===== config.mk =====
export PLATFORM = asap7
export DESIGN_NAME = shooter_sprite_renderer
export DESIGN_NICKNAME = d
export VERILOG_FILES = /design/src/rtl/shooter_sprite_renderer_pkg.sv /design/src/rtl/shooter_pos_ctrl.sv /design/src/rtl/shooter_sprite_renderer.sv
export SDC_FILE = /design/constraint.sdc
export NUM_CORES = 1
export LEC_CHECK = 0
export BUFFER_PORTS_ARGS = -buffer_cell BUFx2_ASAP7_75t_R
export CAP_MARGIN = 20
export CORE_MARGIN = 1.2
export CORE_UTILIZATION = 45
export CORNER = TC
export CTS_CLUSTER_SIZE = 8
export DETAILED_ROUTE_END_ITERATION = 12
export HOLD_SLACK_MARGIN = 15.0
export PLACE_DENSITY = 0.75
export SLEW_MARGIN = 20
export SYNTH_ARGS = -nofsm -noshare
export SYNTH_HDL_FRONTEND = slang
export SYNTH_HIERARCHICAL = 1
export SYNTH_MINIMUM_KEEP_SIZE = 0
export SYNTH_SLANG_ARGS = --single-unit

===== constraint.sdc =====
# times in ps, capacitances in fF
create_clock -name clk -period 370 [get_ports clk]
set_input_delay 37 -clock clk [delete_from_list [all_inputs] [get_ports clk]]
set_output_delay 37 -clock clk [all_outputs]
set_load 2 [all_outputs]

===== src/rtl/shooter_sprite_renderer_pkg.sv =====
// -----------------------------------------------------------------------------
// shooter_sprite_renderer_pkg
// Shared constants, sprite geometry and FSM state encoding for the shooter
// sprite renderer and its position controller.
//
// Build option: define SHOOTER_SCALE2_EN for 2x scaling in both directions.
// The sprite is then 32x32, each ROM bit is held for two pixels, and each ROM
// row is shown on two scanlines. When the macro is undefined the sprite is
// drawn 1:1 as 16x16.
// -----------------------------------------------------------------------------
package shooter_sprite_renderer_pkg;

    localparam int unsigned SPRITE_W = 32'd16;
    localparam int unsigned SPRITE_H = 32'd16;
    localparam int unsigned H_ACTIVE = 32'd640;
    localparam int unsigned V_ACTIVE = 32'd480;

`ifdef SHOOTER_SCALE2_EN
    localparam int unsigned ROW_SHIFT = 32'd1;
`else
    localparam int unsigned ROW_SHIFT = 32'd0;
`endif

    // On-screen footprint of the sprite after scaling
    localparam int unsigned EFF_W = SPRITE_W << ROW_SHIFT;
    localparam int unsigned EFF_H = SPRITE_H << ROW_SHIFT;

    typedef enum logic {
        ST_IDLE  = 1'b0,
        ST_SHIFT = 1'b1
    } shooter_state_e;

    // Map a sprite-relative scanline offset onto a ROM row (each row repeats
    // on 2^ROW_SHIFT scanlines)
    function automatic logic [3:0] row_select(input logic [9:0] row_off);
        return 4'(row_off >> ROW_SHIFT);
    endfunction

endpackage


===== src/rtl/shooter_pos_ctrl.sv =====
// -----------------------------------------------------------------------------
// shooter_pos_ctrl
// Holds the shooter's horizontal position. The position starts centred and
// moves by STEP once per frame while exactly one button is held. A step that
// would cross an edge lands on that edge.
//
// Build option: SHOOTER_SCALE2_EN widens the sprite to 32 pixels. This moves
// the right bound and the reset centre.
//
// Ports:
//   clk        in   pixel clock
//   reset      in   asynchronous active-high reset
//   frame_tick in   one-cycle pulse per frame; buttons are sampled here only
//   btn_left   in   move-left request (synchronised)
//   btn_right  in   move-right request (synchronised)
//   shooter_x  out  registered left edge of the shooter [9:0]
// -----------------------------------------------------------------------------
module shooter_pos_ctrl #(
    parameter int unsigned STEP     = 32'd2,
    parameter int unsigned H_ACTIVE = 32'd640
) (
    input  logic       clk,
    input  logic       reset,
    input  logic       frame_tick,
    input  logic       btn_left,
    input  logic       btn_right,
    output logic [9:0] shooter_x
);
    import shooter_sprite_renderer_pkg::*;

    // The arithmetic is one bit wider than the position, so a step cannot wrap.
    localparam logic [10:0] X_MAX   = 11'(H_ACTIVE - EFF_W);
    localparam logic [10:0] X_RESET = 11'((H_ACTIVE - EFF_W) / 32'd2);
    localparam logic [10:0] STEP_W  = 11'(STEP);

    logic [10:0] x_ext_s;
    logic [10:0] sum_s;
    logic [9:0]  x_nxt_s;

    assign x_ext_s = {1'b0, shooter_x};

    // Next position: step and clamp on a frame tick with exactly one button held
    always_comb begin
        sum_s   = x_ext_s + STEP_W;
        x_nxt_s = shooter_x;
        if (frame_tick && btn_left && !btn_right) begin
            if (x_ext_s < STEP_W) begin
                x_nxt_s = 10'd0;
            end else begin
                x_nxt_s = 10'(x_ext_s - STEP_W);
            end
        end else if (frame_tick && btn_right && !btn_left) begin
            if (sum_s > X_MAX) begin
                x_nxt_s = X_MAX[9:0];
            end else begin
                x_nxt_s = sum_s[9:0];
            end
        end else begin
            x_nxt_s = shooter_x;
        end
    end

    // Position register, centred on reset
    always_ff @(posedge clk or posedge reset) begin
        if (reset) begin
            shooter_x <= X_RESET[9:0];
        end else begin
            shooter_x <= x_nxt_s;
        end
    end

endmodule


===== src/rtl/shooter_sprite_renderer.sv =====
// -----------------------------------------------------------------------------
// shooter_sprite_renderer
// Serialises the shooter bitmap into a per-pixel pixel_on stream. On each
// sprite scanline the row word is latched when hpos reaches shooter_x. The
// word is then emitted MSB first, one bit per pixel, or one bit per two
// pixels when scaled. pixel_on lags hpos by one cycle.
//
// Build option: define SHOOTER_SCALE2_EN for 2x scaling (32x32 on screen).
// When undefined the sprite is drawn 16x16.
//
// Ports:
//   clk           in   pixel clock
//   reset         in   asynchronous active-high reset
//   hpos, vpos    in   current pixel column / scanline [9:0]
//   frame_tick    in   once-per-frame pulse (vertical blank)
//   btn_left      in   move-left request
//   btn_right     in   move-right request
//   rom_row_index out  combinational ROM row select [3:0]
//   rom_row_data  in   ROM row word, bit 15 = leftmost pixel [15:0]
//   pixel_on      out  registered shooter pixel for the previous hpos
//   shooter_x     out  registered left edge of the shooter [9:0]
// -----------------------------------------------------------------------------
module shooter_sprite_renderer #(
    parameter int unsigned SPRITE_Y = 32'd440,
    parameter int unsigned STEP     = 32'd2,
    parameter int unsigned H_ACTIVE = 32'd640
) (
    input  logic        clk,
    input  logic        reset,
    input  logic [9:0]  hpos,
    input  logic [9:0]  vpos,
    input  logic        frame_tick,
    input  logic        btn_left,
    input  logic        btn_right,
    output logic [3:0]  rom_row_index,
    input  logic [15:0] rom_row_data,
    output logic        pixel_on,
    output logic [9:0]  shooter_x
);
    import shooter_sprite_renderer_pkg::*;

    localparam logic [4:0] LAST_CNT = 5'(EFF_W - 32'd1);

    shooter_state_e state_r, state_nxt_s;
    logic [15:0]    row_r, row_nxt_s;
    logic [4:0]     cnt_r, cnt_nxt_s;
    logic           pixel_nxt_s;
    logic           line_act_s;
    logic [4:0]     cnt_inc_s;
    logic [3:0]     bit_pos_s;

    shooter_pos_ctrl #(
        .STEP     (STEP),
        .H_ACTIVE (H_ACTIVE)
    ) u_pos (
        .clk        (clk),
        .reset      (reset),
        .frame_tick (frame_tick),
        .btn_left   (btn_left),
        .btn_right  (btn_right),
        .shooter_x  (shooter_x)
    );

    assign line_act_s    = ({1'b0, vpos} >= 11'(SPRITE_Y)) &&
                           ({1'b0, vpos} <  11'(SPRITE_Y + EFF_H));
    assign rom_row_index = row_select(vpos - 10'(SPRITE_Y));

    // cnt_inc_s is the pixel offset of the bit due next. In scaled mode each
    // bit covers two offsets, so the offset is halved to select the bit.
    assign cnt_inc_s = cnt_r + 5'd1;
    assign bit_pos_s = 4'd15 - 4'(cnt_inc_s >> ROW_SHIFT);

    // Next state: trigger on the sprite's left edge, then stream the latched row
    always_comb begin
        state_nxt_s = state_r;
        row_nxt_s   = row_r;
        cnt_nxt_s   = cnt_r;
        pixel_nxt_s = 1'b0;
        case (state_r)
            ST_IDLE: begin
                if (line_act_s && (hpos == shooter_x)) begin
                    state_nxt_s = ST_SHIFT;
                    row_nxt_s   = rom_row_data;
                    pixel_nxt_s = rom_row_data[15];
                    cnt_nxt_s   = 5'd0;
                end else begin
                    pixel_nxt_s = 1'b0;
                end
            end
            ST_SHIFT: begin
                if (cnt_r == LAST_CNT) begin
                    state_nxt_s = ST_IDLE;
                    pixel_nxt_s = 1'b0;
                end else begin
                    pixel_nxt_s = row_r[bit_pos_s];
                    cnt_nxt_s   = cnt_inc_s;
                end
            end
            default: begin
                state_nxt_s = ST_IDLE;
                pixel_nxt_s = 1'b0;
            end
        endcase
    end

    // State, latched row word, bit counter and output pixel registers
    always_ff @(posedge clk or posedge reset) begin
        if (reset) begin
            state_r  <= ST_IDLE;
            row_r    <= 16'd0;
            cnt_r    <= 5'd0;
            pixel_on <= 1'b0;
        end else begin
            state_r  <= state_nxt_s;
            row_r    <= row_nxt_s;
            cnt_r    <= cnt_nxt_s;
            pixel_on <= pixel_nxt_s;
        end
    end

endmodule

# Word-level counts from Yosys, hierarchy flattened
# Cells that the tools add are included.
[classes]
add_sub_neg = 5
magnitude_cmp = 5
eq_ne = 4
muxes = 15
bitwise_logic = 1
n_reduce_logical = 11
[op_table]
columns = ["op", "count"]
rows = [
  ["$mux 10", 4],
  ["$add 10x2->11 const B", 1],
  ["$gt 11x10->1 const B", 1],
  ["$eq 10x10->1", 1],
  ["$ge 10x9->1 const B", 1],
  ["$lt 10x2->1 const B", 1],
  ["$lt 10x9->1 const B", 1],
  ["$mux 5", 2],
  ["$pmux 5 s2", 1],
  ["$sub 10x2->10 const B", 1],
  ["$logic_and 1x1->1", 6],
  ["$add 5x1->5 const B", 1],
  ["$eq 5x4->1 const B", 1],
  ["$lt 4x5->1 const B", 1],
  ["$mux 1", 5],
  ["$bmux 1 s4", 1],
  ["$ne 2x2->1 const B", 2],
  ["$pmux 1 s2", 2],
  ["$reduce_and 2->1", 2],
  ["$sub 4x4->4 const A", 1],
  ["$sub 4x4->4 const B", 1],
  ["$logic_not 1->1", 2],
  ["$reduce_bool 2->1", 1],
  ["$not 1->1", 1],
]
[totals]
register_bits = 33
input_bits = 41
out_inout_bits = 15
elab_cells = 46

# Longest topological paths before layout
# Gate-level depths: netlist (run 1).
[depth]
depth_word = 6
mapped_depth = 9

# Cells and area by module
# Netlist (run 1), hierarchy kept.
[modules_own_cells]
columns = ["module", "n_inst", "cells_per_inst", "area_each_um2", "seq_area_each_um2"]
rows = [
  ["shooter_sprite_renderer", 1, 143, 20.368, 8.719],
  ["shooter_pos_ctrl", 1, 95, 12.116, 3.412],
]

# Least setup slack after synthesis (run 1)
# No wires, ideal clock.
[synth_path]
kind = "register to register"
startpoint = "reg u_pos.shooter_x[1]"
endpoint = "reg row_r[11]"
setup_ps = 18.8
arrival_time_ps = 303.1
setup_slack_ps = 48.1
stages_incl_launch_ff = 9
synth_period_minus_slack_ps = 321.9
cell_sequence = "DFFASRHQNx1 INVx1 XOR2x2 OR4x1 OR4x1 BUFx6f BUFx12f NAND2x1 OA21x2"
[synth_via]
elab_chain_cells = 3
[synth_rtl]
columns = ["item", "line_no", "rtl"]
rows = [
  ["start, declared", "shooter_pos_ctrl.sv:27", "output logic [9:0] shooter_x"],
  ["start signal, assigned", "shooter_pos_ctrl.sv:66", "shooter_x <= X_RESET[9:0];"],
  ["start signal, assigned", "shooter_pos_ctrl.sv:68", "shooter_x <= x_nxt_s;"],
  ["$eq 10x10->1", "shooter_sprite_renderer.sv:81", "if (line_act_s && (hpos == shooter_x)) begin"],
  ["$logic_and 1x1->1", "shooter_sprite_renderer.sv:81", ""],
  ["$reduce_and 2->1 (no source line)", "--", ""],
  ["end signal, assigned", "shooter_sprite_renderer.sv:115", "row_r <= row_nxt_s;"],
  ["end, declared", "shooter_sprite_renderer.sv:45", "logic [15:0] row_r, row_nxt_s;"],
]
# Every way passes these cells.
# A chain may end at the register's enable or synchronous reset.

# Worst setup path after layout (run 1)
[layout_path]
startpoint = "reg u_pos.shooter_x[9]"
endpoint = "reg row_r[7]"
# The elaborated chain is that of the path after synthesis.

==> results of run 1 <==
==> synthesized netlist by cell type (4+ instances only) <==
master	instances	area (um^2)
NAND2x1	22	1.92
XOR2x2	12	1.92
AOI211x1	4	0.700
AND3x1	6	0.525
AO32x1	8	0.933
XNOR2x2	5	0.802
OR2x2	4	0.350
DFFASRHQNx1	32	12.1
OR3x1	11	0.962
INVx1	29	1.27
OA211x2	5	0.583
AO21x1	19	1.66
OA21x2	25	2.55
BUFx2	9	0.656
AND2x2	8	0.700
OR4x1	6	0.612
==> registers in the layout, summed over array words and instances, names as in the netlist <==
register,cells
row_r,16
u_pos/shooter_x,9
cnt_r,5
pixel_on,1
state_r,1
==> cell type report <==
class | instances | area (um^2) | area share, %
repair buffers | 77 | 5.76 | 14.2
multi-input cells | 159 | 17.5 | 43.0
clock buffers | 6 | 0.569 | 1.40
clock inverters | 2 | 0.160 | 0.395
inverters | 30 | 1.33 | 3.27
flip-flops and latches | 32 | 12.1 | 29.9
well taps | 60 | 1.75 | 4.31
tie cells | 33 | 1.44 | 3.56
==> worst register-to-register path: cells and delay by family, from the launching register on <==
| family | cells | stage delay (ps) |
|---|---|---|
| XOR/XNOR | 1 | 33 |
| buffers and inverters | 2 | 66 |
| flip-flops | 1 | 79 |
| AND/OR/NAND/NOR | 3 | 118 |
| AO/OA/AOI/OAI | 1 | 24 |
==> worst min path at each step <==
stage	end	depth (start not counted)	slack, ps
after global placement	cnt_r[4]$_DFFE_PP0P_	1	57
final	row_r[12]$_DFFE_PP0P_	3	18
after detailed placement	cnt_r[4]$_DFFE_PP0P_	1	57
after floorplan	u_pos/shooter_x[1]$_DFFE_PP0P_	1	37
after CTS	row_r[5]$_DFFE_PP0P_	3	16
after global routing	row_r[12]$_DFFE_PP0P_	3	15
==> per-stage QoR <==
step	instance area, um^2	power, uW	util, %	setup WS (ps)
after floorplan	33.8	320	-	48.1
after global placement	38.2	352	56.0	49.5
after detailed placement	38.2	355	56.0	43.2
after CTS	40.2	422	59.0	39.0
after global routing	40.6	438	59.5	30.6
final	40.6	422	59.5	35.6
==> timing repair <==
action | 4_1_cts | 5_1_grt
hold buffers | 18 | 5
endpoints found under the hold margin | 27 | 5
resized for setup | 0 | 0
==> metal layers <==
metal / global-route usage, % / part of all wire [%] / routed length, um
M2: 17.3 / 43 / 287
M3: 12.0 / 45 / 300
M4: 1.46 / 8.5 / 57
M5: 2.61 / 3.6 / 24
M6: 0 / 0 / 0
M7: 0 / 0 / 0
==> report_power, final <==
group          leakage [uW]  total, uW  internal, uW  switching [uW]
Combinational        0.0249        222           119             103
Sequential          0.00588        135           111            23.5
Clock              0.000827       65.9          27.5            38.4
==> cells in the final DEF (no fill, tap or decap), types with 2 or more instances in the layout <==
master,count
OA21x2,25
DFFASRHQNx1,32
AOI21x1,3
AO32x1,8
OA211x2,5
OAI21x1,3
INVx1,29
AO221x1,3
OR3x1,11
OR4x1,6
BUFx3,5
BUFx2,76
XOR2x2,12
AND2x2,8
TIEHIx1,32
NAND2x1,22
AOI211x1,4
AND3x1,6
AO21x1,19
NOR2x1,3
AND4x1,2
XNOR2x2,5
OR2x2,4
==> cell families after synthesis <==
logic type             count (synthesis)
AND/OR/NAND/NOR                       68
buffers and inverters                 44
other                                  3
flip-flops                            32
XOR/XNOR                              17
AO/OA/AOI/OAI                         74
==> results.cfg, run 1 <==
[final_layout]
drive_above_1_share_pct = 44.5
nFillCells = 381
instances_no_fill = 399
nets = 379
area_delta_synth_final_pct = 25.0
n_antenna_cell = 0

[power_and_ir_drop]
p_leak_uw = 0.0316
powerDensity_mw_per_mm2 = 10400
ir_worst_vdd_mv = 2.72

[logic_synthesis]
ys_warn_count = 33
synthAdderAreaFrac_pct = 0
seq_area_frac_synth_pct = 37.3
yosys.area_share.simple_pct = 20.2
synth_seq_cells = 32
synth-async-reset-ratio_pct = 100
syn_avg_cell_area_um2 = 0.136
synth-xor-area-share_pct = 8.39
synthFlopType = DFFASRHQNx1
netlist_instances = 238
synth_comb_area_leader = compound AO/OA/AOI/OAI gates
synth-compound-area-share_pct = 25.1
synthesis.area_um2 = 32.5
ys_types = 37

[critical_path]
worstSetupStartpoint = u_pos/shooter_x[9]$_DFFE_PP0P_
critical_path_depth = 7
critPathTopFamily = simple AND/OR/NAND/NOR gates
cpMostUsedCell = OR4x1
arrival_ps = 371
crit_type = flip-flop to flip-flop
cp-end-kind = flip-flop
start_kind = flip-flop
r2r-end = row_r[7]$_DFFE_PP0P_
path_cells = INVx1 > XOR2x2 > OR4x1 > OR4x1 > BUFx6f > NAND2x1 > OA21x2
cp_slowest_cell = DFFASRHQNx1
max_stage_delay_ps = 79
r2r_setup_slack_ps = 36
critPathMaxFanout = 38
cp_num_buf_inv = 2
worstReg2RegStart = u_pos/shooter_x[9]$_DFFE_PP0P_
rr_worst_depth = 7
endpoint = row_r[7]$_DFFE_PP0P_
cp.required_ps = 407

[clock_tree]
clockRootBuffer = BUFx2
cts_buffers = 5
cts_setup_buffers = 0
cts_tree = done
path_clk_slew_ps = 35
cts_sinks = 32
clkLatencyLatePin_ps = 52
clockBufferDepth = 2
cts.htree.levels = 2

[global_route]
grt_pass1_vias = 2292
grt_start_max_net_pins = 39
overflow = 0
grt_use_total_pct = 6.83
grt_pass1_wl_um = 1090

[route]
ant_nets = 0
num_vias = 2555
drt_wl_total_um = 670
drc_errors = 0
first_iter_violations = 66
avgViaCountPerCell = 6.40
drtPass1Iterations = 3
detail_route.wl_per_cell_um = 1.68

[place]
place_congestion = 0.609
port_buffers = 48
post-dp-hpwl_um = 503
dp.cells = 368

[timing]
worst_pin_slew_ps = 190
slew_headroom_pct = 40.8
clock.fmax_mhz = 2990
post-route-min-period_ps = 334
tns_ps = 0
setup_viol = 0
holdWs_ps = 17.6
rsz0062_at_grt = no
hold_violations = 0
finalCritPeriodShare_pct = 90.4
drv_slew = 0
fin_worst_skew_ps = 5.07

[floorplanning]
initial_core_util_pct = 47.6
die_w_um = 10.9
dieArea_um2 = 119
core_um2 = 68.2
rows = 30
fp.dieH_um = 10.9
ios = 56

[run]
maxCapViolations = 0

[worst_hold_path]
hold_path.class = input pin to flip-flop
worstHoldStart = rom_row_data[12]

[run_status]
status = finished, final reports clean
No activity file was read; power rests on OpenSTA's default activity.
==> run 2, diff against run 1 <==
- SYNTH_HIERARCHICAL: 1 -> unset
- SYNTH_MINIMUM_KEEP_SIZE: 0 -> unset
- clock period: 370 -> 330 ps (I/O delays scaled with it)
==> results.cfg, run 2 <==
[route]
avgViaCountPerCell = 6.21
first_iter_violations = 57
detail_route.wl_per_cell_um = 1.58
ant_nets = 0
drtPass1Iterations = 4
num_vias = 2677
drt_wl_total_um = 680
drc_errors = 0

[global_route]
grt_pass1_vias = 2521
grt_use_total_pct = 6.88
overflow = 0
grt_pass1_wl_um = 1120
grt_start_max_net_pins = 22

[run]
maxCapViolations = 0

[floorplanning]
rows = 31
initial_core_util_pct = 46.7
die_w_um = 11.0
core_um2 = 71.9
fp.dieH_um = 11.0
dieArea_um2 = 122
ios = 56

[timing]
drv_slew = 0
hold_violations = 0
post-route-min-period_ps = 297
finalCritPeriodShare_pct = 90.0
rsz0062_at_grt = no
tns_ps = 0
setup_viol = 0
clock.fmax_mhz = 3370
slew_headroom_pct = 40.6
fin_worst_skew_ps = 4.46
holdWs_ps = 18.8
worst_pin_slew_ps = 190

[clock_tree]
path_clk_slew_ps = 31
clkLatencyLatePin_ps = 51
clockBufferDepth = 2
cts_buffers = 5
cts_sinks = 32
cts_resized = 0
clockRootBuffer = BUFx2
cts_tree = done
cts.htree.levels = 2

[critical_path]
cp-end-kind = flip-flop
start_kind = flip-flop
cp.required_ps = 373
rr_worst_depth = 6
critPathMaxFanout = 12
crit_type = flip-flop to flip-flop
arrival_ps = 340

[final_layout]
largest_register_ffs = 16
n_antenna_cell = 0
drive_above_1_share_pct = 42.5
reg.largest.list = row_r x16, u_pos.shooter_x x9, cnt_r x5
final_cell_mix = 81 x BUFx2, 41 x INVx1, 32 x AO21x1, 32 x DFFASRHQNx1, 32 x TIEHIx1
final_common_cell = BUFx2
area_delta_synth_final_pct = 25.7
final_util_pct = 58.8
nets = 409
top_register = row_r

[power_and_ir_drop]
powerDensity_mw_per_mm2 = 10300
ir_worst_vdd_mv = 2.63
p_leak_uw = 0.0342

[logic_synthesis]
netlist_instances = 261
yosysMostFrequentCell = INVx1
ys_warn_count = 1
synthesis.area_um2 = 33.6
ys_top_cells_by_count = 41 x INVx1, 32 x AO21x1, 32 x DFFASRHQNx1
synth-async-reset-ratio_pct = 100
seq_area_frac_synth_pct = 36.1
syn_avg_cell_area_um2 = 0.129
synth_top_area_share_pct = 36.1
synthFlopType = DFFASRHQNx1
yosysTopAreaCell = DFFASRHQNx1
ys_types = 38
yosys-top-cells-area = DFFASRHQNx1 36%, AO21x1 8.3%, OA21x2 7.0%
synth_seq_cells = 32

[place]
post-dp-hpwl_um = 539
place_congestion = 0.588
port_buffers = 48

[run_status]
status = finished, final reports clean

[worst_hold_path]
hold_path.class = input pin to flip-flop
holdPathStages = 3
==> run 2: repair_timing <==
item / in CTS / in global routing
hold endpoints to repair: 17 / 12
setup buffers: 0 / 0
hold buffers: 16 / 12
==> run 2: area by class of cell <==
cell class              instances  area, um^2
fillers                       408        29.6
repair buffers                 91        6.85
clock buffers                   8       0.948
inverters                      41        1.79
tie cells                      33        1.44
flip-flops and latches         32        12.1
well taps                      62        1.81
multi-input cells             164        17.2
==> run 2: power breakdown <==
group	internal, uW	switching, uW
clock	50.7	38.4
combinational	117	112
sequential	104	14.8
total	272	165
==> run 2: final timing paths <==
check                                        to                      startpoint  slack, ps
hold / removal             row_r[6]$_DFFE_PP0P_                 rom_row_data[6]         19
min in group asynchronous  cnt_r[0]$_DFFE_PP0P_                           reset         23
hold reg to reg            cnt_r[4]$_DFFE_PP0P_            cnt_r[4]$_DFFE_PP0P_         57
setup reg to reg           cnt_r[3]$_DFFE_PP0P_  u_pos.shooter_x[8]$_DFFE_PP1P_         33
setup / recovery           cnt_r[3]$_DFFE_PP0P_  u_pos.shooter_x[8]$_DFFE_PP1P_         33
max in group asynchronous  row_r[2]$_DFFE_PP0P_                           reset        211
==> run 2: routing by layer <==
| metal | wire (um) | global-route usage [%] | part of all wire [%] |
|---|---|---|---|
| M7 | 0 | 0 | 0 |
| M5 | 45 | 3.38 | 6.6 |
| M2 | 260 | 15.1 | 38 |
| M6 | 0 | 0 | 0 |
| M4 | 46 | 1.99 | 6.8 |
| M3 | 328 | 13.3 | 48 |
==> run 2: logic make-up after synthesis <==
family | Yosys count | share of synthesized area [%]
buf+inv | 63 | 12.3
other cells | 2 | 0.260
flops | 32 | 36.1
xor+xnor | 13 | 6.29
simple gates | 69 | 19.4
compound gates | 82 | 25.7
==> run 2: metrics by stage <==
stage / instance area (um^2) / std cells / total power, uW / setup WS, ps
floorplan: 34.9 / 292 / 297 / 46.7
global placement: 39.2 / 395 / 342 / 41.2
detailed placement: 39.2 / 395 / 343 / 39.8
CTS: 41.3 / 419 / 434 / 32.5
global route: 42.2 / 431 / 454 / 22.1
finish: 42.2 / 431 / 437 / 33.0
==> run 2: worst max-delay path, cell delays in order (launching register included) <==
cell         delay (ps)
DFFASRHQNx1          71
XOR2x2               39
AND3x1               25
AND5x2               53
BUFx3                35
AO21x1               43
OAI22x1              19
==> run 3, diff against run 2 <==
- CORE_ASPECT_RATIO: unset -> 1.4
- PLACE_DENSITY: 0.75 -> 0.76
==> results.cfg, run 3 (same netlist as run 2, synthesis figures left out) <==
[run_status]
status = finished, final reports clean

[timing]
worst_slack_ps = 19.6
hold_violations = 0
tns_ps = 0
rsz0062_at_grt = no
worst_pin_slew_ps = 138
drv_slew = 0
slew_headroom_pct = 57.0
clock.fmax_mhz = 3220
holdWs_ps = 24.1
finalCritPeriodShare_pct = 94.1
post-route-min-period_ps = 310
setup_viol = 0
fin_worst_skew_ps = 3.98

[route]
drc_errors = 0
drt_wl_total_um = 725
first_iter_violations = 38
wl_m4_um = 61
drtPass1Iterations = 4
num_vias = 2653
detail_route.wl_per_cell_um = 1.62
avgViaCountPerCell = 5.94
ant_nets = 0
route.m3.wl_um = 408
wl_m2_um = 218

[final_layout]
drive_above_1_share_pct = 43.2
reg.largest.list = row_r x16, u_pos.shooter_x x9, cnt_r x5
area_delta_synth_final_pct = 27.7
n_antenna_cell = 0
final_common_cell = BUFx2
final_cell_mix = 87 x BUFx2, 41 x INVx1, 32 x AO21x1, 32 x DFFASRHQNx1, 32 x TIEHIx1
top_register = row_r
largest_register_ffs = 16
nets = 413

[floorplanning]
dieArea_um2 = 122
initial_core_util_pct = 46.5
core_um2 = 72.3
ios = 56
die_w_um = 9.70
rows = 37
fp.dieH_um = 12.6

[power_and_ir_drop]
p_switching_uw = 167
switching_share_pct = 38.0
powerDensity_mw_per_mm2 = 10200
p_int_uw = 272
ir_worst_vdd_mv = 2.16
comb_power_share_pct = 51.7
p_leak_uw = 0.0343
power_frac_clock_pct = 20.8
pwr-share-seq_pct = 27.5

[critical_path]
cp_slowest_cell = AND5x2
cp-end-kind = flip-flop
r2r_setup_slack_ps = 20
start_kind = flip-flop
cp.required_ps = 378
critPathMaxFanout = 20
arrival_ps = 359
path_cells = XOR2x2 > AND3x1 > AND5x2 > NAND2x1 > OA21x2
crit_type = flip-flop to flip-flop
max_stage_delay_ps = 70

[place]
place_congestion = 0.523
port_buffers = 48
place_ws_ps = 24.0
post-dp-hpwl_um = 580

[clock_tree]
cts.htree.levels = 2
clockRootBuffer = BUFx2
clockBufferDepth = 2
path_clk_slew_ps = 31
cts_sinks = 32
clkLatencyLatePin_ps = 52
cts_buffers = 5
cts_tree = done

[global_route]
grt_pass1_wl_um = 1210
grt_use_total_pct = 7.53
grt_start_max_net_pins = 21
grt_pass1_vias = 2662
overflow = 0

[worst_hold_path]
hold_path.class = input pin to async pin

[run]
maxCapViolations = 0
-- run 3: changes by cell type in the layout (fill, tap and decap cells not counted), sizes merged --
| cell | previous run | this run |
|---|---|---|
| BUF | 99 | 103 |
-- run 3: power by group through the flow --
stage,Combinational [uW],Clock (uW),Sequential (uW)
floorplan,176,0,121
global placement,218,0,123
detailed placement,219,0,124
CTS,225,91.5,121
global route,237,95.1,122
finish,227,91.2,121
-- run 3: final timing paths --
path                                           startpoint                        endpoint  depth (start not counted)
hold reg to reg                      cnt_r[4]$_DFFE_PP0P_            cnt_r[4]$_DFFE_PP0P_                          1
min in group clk                                btn_right  u_pos.shooter_x[6]$_DFFE_PP0P_                          3
setup / recovery           u_pos.shooter_x[5]$_DFFE_PP1P_           row_r[11]$_DFFE_PP0P_                          5
hold / removal                                      reset  u_pos.shooter_x[1]$_DFFE_PP0P_                          3
max in group asynchronous                           reset  u_pos.shooter_x[8]$_DFFE_PP1P_                          4
setup reg to reg           u_pos.shooter_x[5]$_DFFE_PP1P_           row_r[11]$_DFFE_PP0P_                          5
-- run 3: final cells by class --
class / instances / area (um^2)
multi-input cells: 164 / 17.2
repair buffers: 95 / 7.17
inverters: 41 / 1.79
well taps: 74 / 2.16
tie cells: 33 / 1.44
clock buffers: 8 / 0.948
fillers: 404 / 29.4
flip-flops and latches: 32 / 12.1
-- run 3: timing repair --
action / CTS / global route
setup buffers: 0 / 0
hold buffers: 30 / 4
resized for setup: 0 / 0
hold endpoints to repair: 27 / 4
-- run 3: routing by layer --
layer / GRT usage [%] / share of wire (%)
M4: 2.43 / 8.4
M6: 0.0504 / 0
M7: 0 / 0
M3: 17.4 / 56
M2: 13.1 / 30
M5: 3.39 / 5.0
-- run 3: metrics by stage --
step | power (uW) | area [um^2] | cells | util [%]
2_1_floorplan | 297 | 34.9 | 292 | -
3_3_place_gp | 342 | 39.5 | 405 | 54.6
3_5_place_dp | 343 | 39.5 | 405 | 54.6
4_1_cts | 438 | 42.6 | 443 | 58.9
5_1_grt | 454 | 42.9 | 447 | 59.3
6_report | 439 | 42.9 | 447 | 59.3
-- run 3: worst max-delay path, delay by kind of cell (launching register included) --
| family | cells | cell delay, ps |
|---|---|---|
| flip-flops | 1 | 67 |
| AND/OR/NAND/NOR | 3 | 157 |
| AO/OA/AOI/OAI | 1 | 42 |
| XOR/XNOR | 1 | 37 |
